## src/rtl/div_seq_if.sv

```systemverilog
// Handshake and result bundle for the div_seq sequential divider.
// Optional macro: DIV_ZERO_DETECT_EN adds the div_zero flag.
interface div_seq_if;
  logic        start;
  logic [31:0] dividend;
  logic [31:0] divisor;
  logic        busy;
  logic        done;
  logic [31:0] quotient;
  logic [31:0] remainder;
`ifdef DIV_ZERO_DETECT_EN
  logic        div_zero;

  modport master (
    output start, dividend, divisor,
    input  busy, done, quotient, remainder, div_zero
  );
  modport slave (
    input  start, dividend, divisor,
    output busy, done, quotient, remainder, div_zero
  );
`else
  modport master (
    output start, dividend, divisor,
    input  busy, done, quotient, remainder
  );
  modport slave (
    input  start, dividend, divisor,
    output busy, done, quotient, remainder
  );
`endif
endinterface

```

## src/rtl/div_seq.sv

```systemverilog
// Sequential signed 32/32 divider: unsigned restoring core on operand
// magnitudes (32 steps), followed by a sign fix-up edge.
// Optional macro: DIV_ZERO_DETECT_EN short-cuts divide-by-zero to the
// fix-up state and raises div_zero.
module div_seq (
  input  logic      clk,
  input  logic      clear,
  div_seq_if.slave  bus
);

  typedef enum logic [1:0] {IDLE, CALC, FIX} state_t;

  state_t      state, state_next;
  logic [31:0] rem_q, quo_q, dvs_q;
  logic [4:0]  cnt_q;
  logic        sign_n_q, sign_d_q;
  logic [31:0] quotient_q, remainder_q;
  logic        done_q;
`ifdef DIV_ZERO_DETECT_EN
  logic        dz_q, div_zero_q;
`endif

  logic [31:0] rem_sh;
  logic [32:0] diff;

  function automatic logic [31:0] neg32(input logic [31:0] v);
    return ~v + 32'd1;
  endfunction

  function automatic logic [31:0] mag32(input logic [31:0] v);
    return v[31] ? neg32(v) : v;
  endfunction

  // State register.
  always_ff @(posedge clk or posedge clear) begin
    if (clear) state <= IDLE;
    else       state <= state_next;
  end

  // Next-state logic.
  always_comb begin
    state_next = state;
    case (state)
      IDLE: if (bus.start) begin
`ifdef DIV_ZERO_DETECT_EN
        state_next = (bus.divisor == '0) ? FIX : CALC;
`else
        state_next = CALC;
`endif
      end
      CALC:    if (cnt_q == 5'd31) state_next = FIX;
      FIX:     state_next = IDLE;
      default: state_next = IDLE;
    endcase
  end

  // One restoring step: shift next dividend bit in, trial-subtract divisor.
  always_comb begin
    rem_sh = {rem_q[30:0], quo_q[31]};
    diff   = {1'b0, rem_sh} - {1'b0, dvs_q};
  end

  // Datapath: operand capture, iteration, sign fix-up and result hold.
  always_ff @(posedge clk or posedge clear) begin
    if (clear) begin
      rem_q       <= '0;
      quo_q       <= '0;
      dvs_q       <= '0;
      cnt_q       <= '0;
      sign_n_q    <= 1'b0;
      sign_d_q    <= 1'b0;
      quotient_q  <= '0;
      remainder_q <= '0;
      done_q      <= 1'b0;
`ifdef DIV_ZERO_DETECT_EN
      dz_q        <= 1'b0;
      div_zero_q  <= 1'b0;
`endif
    end else begin
      done_q <= 1'b0;
      case (state)
        IDLE: if (bus.start) begin
          rem_q    <= '0;
          quo_q    <= mag32(bus.dividend);
          dvs_q    <= mag32(bus.divisor);
          sign_n_q <= bus.dividend[31];
          sign_d_q <= bus.divisor[31];
          cnt_q    <= '0;
`ifdef DIV_ZERO_DETECT_EN
          dz_q       <= (bus.divisor == '0);
          div_zero_q <= 1'b0;
`endif
        end
        CALC: begin
          cnt_q <= cnt_q + 5'd1;
          if (!diff[32]) begin
            rem_q <= diff[31:0];
            quo_q <= {quo_q[30:0], 1'b1};
          end else begin
            rem_q <= rem_sh;
            quo_q <= {quo_q[30:0], 1'b0};
          end
        end
        FIX: begin
          done_q <= 1'b1;
`ifdef DIV_ZERO_DETECT_EN
          if (dz_q) begin
            // No iterations ran, so quo_q still holds |dividend|.
            quotient_q  <= '1;
            remainder_q <= sign_n_q ? neg32(quo_q) : quo_q;
            div_zero_q  <= 1'b1;
          end else begin
            quotient_q  <= (sign_n_q ^ sign_d_q) ? neg32(quo_q) : quo_q;
            remainder_q <= sign_n_q ? neg32(rem_q) : rem_q;
          end
`else
          quotient_q  <= (sign_n_q ^ sign_d_q) ? neg32(quo_q) : quo_q;
          remainder_q <= sign_n_q ? neg32(rem_q) : rem_q;
`endif
        end
        default: ;
      endcase
    end
  end

  // Outputs.
  always_comb begin
    bus.busy      = (state != IDLE);
    bus.done      = done_q;
    bus.quotient  = quotient_q;
    bus.remainder = remainder_q;
`ifdef DIV_ZERO_DETECT_EN
    bus.div_zero  = div_zero_q;
`endif
  end

endmodule

```

## src/flat_wrapper.sv

```systemverilog
// flat-port wrapper written by rule: the top's interface ports become plain ports
module div_seq_flat 
  (clk, clear, bus_start, bus_dividend, bus_divisor, bus_busy, bus_done, bus_quotient, bus_remainder);
  div_seq_if bus_i ();
  input  logic clk;
  input  logic clear;
  input wire logic [$bits(bus_i.start)-1:0] bus_start;
  input wire logic [$bits(bus_i.dividend)-1:0] bus_dividend;
  input wire logic [$bits(bus_i.divisor)-1:0] bus_divisor;
  output wire logic [$bits(bus_i.busy)-1:0] bus_busy;
  output wire logic [$bits(bus_i.done)-1:0] bus_done;
  output wire logic [$bits(bus_i.quotient)-1:0] bus_quotient;
  output wire logic [$bits(bus_i.remainder)-1:0] bus_remainder;
  assign bus_i.start = bus_start;
  assign bus_i.dividend = bus_dividend;
  assign bus_i.divisor = bus_divisor;
  assign bus_busy = bus_i.busy;
  assign bus_done = bus_i.done;
  assign bus_quotient = bus_i.quotient;
  assign bus_remainder = bus_i.remainder;
  div_seq u_core (.clk(clk), .clear(clear), .bus(bus_i));
endmodule
```

## config.mk

```make
export PLATFORM = ihp-sg13g2
export DESIGN_NAME = div_seq_flat
export DESIGN_NICKNAME = d
export VERILOG_FILES = /design/src/rtl/div_seq_if.sv /design/src/rtl/div_seq.sv /design/src/flat_wrapper.sv
export SDC_FILE = /design/constraint.sdc
export NUM_CORES = 1
export LEC_CHECK = 0
export ABC_AREA = 1
export BUFFER_PORTS_ARGS = -buffer_cell sg13g2_buf_2
export CORE_MARGIN = 20
export CORE_UTILIZATION = 40
export CTS_CLUSTER_DIAMETER = 60
export DETAILED_ROUTE_END_ITERATION = 7
export GPL_ROUTABILITY_DRIVEN = 0
export GPL_TIMING_DRIVEN = 0
export PLACE_DENSITY = 0.58
export SLEW_MARGIN = 20
export SYNTH_ARGS = -nofsm -noshare
export SYNTH_HDL_FRONTEND = slang
export SYNTH_SLANG_ARGS = --single-unit
export TNS_END_PERCENT = 30
```

## constraint.sdc

```tcl
create_clock -name clk -period 13.4 [get_ports clk]
set_input_delay 4.02 -clock clk [delete_from_list [all_inputs] [get_ports clk]]
set_output_delay 4.02 -clock clk [all_outputs]
set_load 0.02 [all_outputs]
```

# [Word level (Yosys, flattened, before mapping)]
# Cells that the tools add are included.
[op_classes] addsub=6 mul=0 div=0 order_cmp=0 eq_ne=5 shift=0 n_mux=16 bitwise_logic=5 n_reduce_logical=6
[op_table] op="32-bit 2-to-1 mux" n=7
[op_table] op="32-bit by 1-bit adder with 32-bit output (second input constant)" n=4
[op_table] op="32-bit NOT" n=4
[op_table] op="32-bit one-hot mux with 2 select lines" n=2
[op_table] op="32-bit by 32-bit subtractor with 33-bit output" n=1
[op_table] op="5-bit one-hot mux with 2 select lines" n=1
[op_table] op="2-bit AND reduction" n=3
[op_table] op="5-bit by 1-bit adder with 5-bit output (second input constant)" n=1
[op_table] op="5-bit == test (second input constant)" n=1
[op_table] op="5-bit 2-to-1 mux" n=1
[op_table] op="2-bit 2-to-1 mux" n=2
[op_table] op="2-bit one-hot mux with 2 select lines" n=1
[op_table] op="2-bit nonzero test" n=2
[op_table] op="2-bit by 1-bit == test with 1-bit output (second input constant)" n=1
[op_table] op="2-bit == test (second input constant)" n=1
[op_table] op="2-bit zero test" n=1
[op_table] op="1-bit 2-to-1 mux" n=2
[op_table] op="2-bit by 1-bit != test with 1-bit output (second input constant)" n=1
[op_table] op="2-bit != test (second input constant)" n=1
[op_table] op="1-bit bitwise XOR" n=1
[totals] register_bits=170 latch_bits=0 mem_bits_rw=0 rom_bits=0 inputBits=67 out_inout_bits=66 mem_count=0

# [Logic depth before layout (Yosys ltp)]
[depth] depth_word=5 mapped_depth=38 mapped_depth_nobuf=37

# [Worst setup path after synthesis]
# Ideal clock, no wire load.
[synth_path] path_kind="input to register" startpoint="input port bus_divisor[2]" endpoint="register u_core.dvs_q[30]" setup_ps=126 t_arrival_ps=6320 required_ps=13274 slack_ps=6954 stages=25 n_path_buf=0 path_cell_list="inv_4 nand3_1 nand2b_2 nor3_2 nor2b_2 nand2b_2 nand2b_2 nor3_2 nor2b_2 nand2b_2 nor3_2 nor2b_2 nor2b_2 nand3b_1 nor3_2 nor2b_2 nor2b_2 nand2b_2 nor2_2 nand2b_2 nor2_2 nand3b_1 o21ai_1 xor2_1 a21oi_1"
[synth_between] elab_chain_cells=3
[synth_rtl] item="from (decl)" line="flat_wrapper.sv:9" rtl="input wire logic [$bits(bus_i.divisor)-1:0] bus_divisor;"
[synth_rtl] item="32-bit NOT" line="div_seq.sv:27" rtl="return ~v + 32'd1;"
[synth_rtl] item="32-bit by 1-bit adder with 32-bit output" line="div_seq.sv:27"
[synth_rtl] item="32-bit 2-to-1 mux" line="div_seq.sv:31" rtl="return v[31] ? neg32(v) : v;"
[synth_rtl] item="to (signal assigned)" line="div_seq.sv:85" rtl="dvs_q <= mag32(bus.divisor);"
[synth_rtl] item="to (decl)" line="div_seq.sv:14" rtl="logic [31:0] rem_q, quo_q, dvs_q;"
# Every way passes these cells.
# A chain may end at the register's enable or synchronous reset.

# [Final worst setup path]
# Ends and elaborated chain as after synthesis.

==> flow_metrics.env <==
export IMPL_drive_gt1_share_pct=17.9
export IMPL_antenna_cells=0
export IMPL_place_area_um2=21200
export IMPL_drv_cap=0
export IMPL_synth_most_common_cell="nor2_1"
export IMPL_areaGrowthSynthToFinish_pct=17.5
export IMPL_grt_pass1_vias=9800
export IMPL_status="complete, but fails checks"
export IMPL_rows=57
export IMPL_cts_root_buffer="buf_8"
export IMPL_nWellTaps=0
export IMPL_clock_latency_ns=0.37
export IMPL_portBuffers=131
export IMPL_yosysWarnings=1
export IMPL_synth_area_um2=19300
export IMPL_h_tree_depth=5
export IMPL_synth_top_area_cell="dfrbpq_1"
export IMPL_io_pins=133
export IMPL_ys_ff_latch=170
export IMPL_final_util_pct=48.1
export IMPL_cts_hold_fix_buffers=0
export IMPL_synthTopCellsByArea="dfrbpq_1 43%, xnor2_1 9.0%, nor2_1 7.9%"
export IMPL_finalClockSkew_ns=0.00641
export IMPL_cts_buffers=49
export IMPL_finalInstanceArea_um2=22700
export IMPL_ys_types=34
export IMPL_power_mw=2.72
export IMPL_peakVddDrop_mv=1.61
export IMPL_r2r_cells=36
export IMPL_die_h_um=260
export IMPL_cts_setup_buffers=0
export IMPL_vias_per_cell=5.66
export IMPL_totalWireLength_mm=43.9
export IMPL_drtIter0Drc=479
export IMPL_nNetsFinal=1711
export IMPL_synth_nets=1442
export IMPL_crit_path_end_kind="register"
export IMPL_worst_path_max_fanout=3
export IMPL_detail_route_antenna_nets=0
export IMPL_finalCritPeriodShare_pct=49.2
export IMPL_rsz0062_at_grt="false"
export IMPL_grt_max_degree=17
export IMPL_numClockSinks=170
export IMPL_timing_final_crit_period_ns=6.60
export IMPL_wl_metal3_mm=20.7
export IMPL_wl_per_cell_um=26.6
export IMPL_core_area_um2=47300
export IMPL_antenna_found_initial=0
export IMPL_clkTransAtPathRegs_ns=0.03
export IMPL_ys_flop_type="dfrbpq_1"
export IMPL_violations="fanout limit"
export IMPL_syn_inst=1375
export IMPL_fmax_mhz=152
export IMPL_post_cts_resized=0
export IMPL_start_kind="primary input"
export IMPL_clockBufferDepth=3
export IMPL_hp_class="reg2reg"
export IMPL_synth_commonest_cells="210 x nor2_1, 200 x nand2_1, 170 x dfrbpq_1"
export IMPL_cts_tree="built"
export IMPL_avgSynthCellArea_um2=14.1
export IMPL_grt_pass1_wl_mm=67.3
export IMPL_tns_ns=0
export IMPL_drv_fanout=1
export IMPL_remaining_drc_errors=0
export IMPL_drtPass1Iterations=4
export IMPL_gr_usage_all_layers_pct=8.57
export IMPL_crit_required_ns=13.65
export IMPL_slew_headroom_pct=83.0
export IMPL_die_area_um2=67500
export IMPL_highest_layer="Metal4"
export IMPL_initial_core_util_pct=40.9
export IMPL_gr_total_overflow=0
export IMPL_cellPowerDensity_nw_per_um2=120
export IMPL_route_metal4_wl_um=752
export IMPL_setup_viol=0
export IMPL_max_slew_worst_pin_slew_ns=0.426
export IMPL_seq_area_frac_synth_pct=43.1
export IMPL_wl_metal2_mm=22.5
export IMPL_crit_arrival_ns=6.85
export IMPL_synth_top_area_share_pct=43.1
export IMPL_hold_violations=0
export IMPL_final_max_slew_viol_count=0
export IMPL_crit_type="in2reg"
export IMPL_dr_total_vias=9343
export IMPL_dpl_hpwl_mm=35.3
export IMPL_leakagePower_nw=1640
export IMPL_dieWidth_um=260
export IMPL_holdPathStages=2
## layer usage
layer	vias up	global-route usage (%)
Metal5	-	0
Metal1	5057	-
Metal4	0	0.0764
Metal2	4182	20.1
Metal3	104	14.6
## worst max-delay path: stages
cell and delay [ns]:
buf_2 0.07, inv_4 0.04, nand3_1 0.10, nand2b_2 0.15
nor3_2 0.09, nor2b_2 0.14, nand2b_2 0.06, nand2b_2 0.13
nor3_2 0.09, nor2b_2 0.16, nand2b_2 0.10, nor3_2 0.11
nor2b_2 0.14, nor2b_2 0.13, nand3b_1 0.16, nor3_2 0.11
nor2b_2 0.14, nor2b_2 0.12, nand2b_2 0.06, nor2_2 0.07
nand2b_2 0.06, nor2_2 0.08, nand3b_1 0.19, o21ai_1 0.15
xor2_1 0.13, a21oi_1 0.06
## kinds of logic (layout without fill, tap and decap cells)
logic type             count (synthesis)  after routing  synth area share [%]
XOR/XNOR                             144            144                  10.8
buffers and inverters                194            471                  7.64
AO/OA/AOI/OAI                        271            271                  13.1
flip-flops                           170            170                  43.1
AND/OR/NAND/NOR                      596            596                  25.4
## cell usage in the layout (no fill, tap or decap), drive strengths merged
master       count
a21o             6
a21oi          136
a221oi           1
a22oi            6
and2             1
buf            330
dfrbpq         170
dlygate4sd2      1
inv            140
nand2          232
nand2b          25
nand3           65
nand3b           6
nand4            2
nor2           232
nor2b           15
nor3            10
nor4             1
o21ai          122
or2              4
or3              3
xnor2          120
xor2            24
## final timing paths
path / startpoint / end / slack [ns]
min reg2reg: u_core.bus.remainder[16] / u_core.bus.remainder[16] / 0.30
min in group asynchronous: clear / u_core.dvs_q[22] / 4.26
max: bus_divisor[2] / u_core.dvs_q[30] / 6.80
max in group asynchronous: clear / u_core.bus.quotient[8] / 8.52
max reg2reg: u_core.rem_q[0] / u_core.rem_q[25] / 10.04
min: u_core.bus.remainder[16] / u_core.bus.remainder[16] / 0.30
## final cells by class
type                    count  area [µm²]
plain buffers              64         702
clock buffers              49        1500
clock inverters            10        54.4
fillers                  2940       24500
inverters                 130         775
multi-input cells        1011        9530
flip-flops and latches    170        8330
repair buffers            218        1820
## stage by stage
step / setup WS, ns / cells / hold slack, ns
floorplan: 6.28 / 1375 / 0.278
global placement: 4.90 / 1506 / 0.291
detailed placement: 6.42 / 1593 / 0.293
CTS: 6.79 / 1652 / 0.302
global route: 6.53 / 1652 / 0.316
finish: 6.80 / 1652 / 0.299
## sequential cells by signal, summed over array words and instances (netlist names)
register              cells
u_core.bus.quotient      32
u_core.bus.remainder     32
u_core.dvs_q             32
u_core.quo_q             32
u_core.rem_q             32
u_core.cnt_q              5
u_core.state              2
u_core.bus.done           1
u_core.sign_d_q           1
u_core.sign_n_q           1
## power breakdown
| group | switching, mW | internal [mW] | total [mW] |
|---|---|---|---|
| Combinational | 0.659 | 0.423 | 1.08 |
| Clock | 0.174 | 0.356 | 0.532 |
| Sequential | 0.100 | 1.01 | 1.11 |
| Total | 0.933 | 1.79 | 2.72 |
Power figures use the tool's default switching activity.
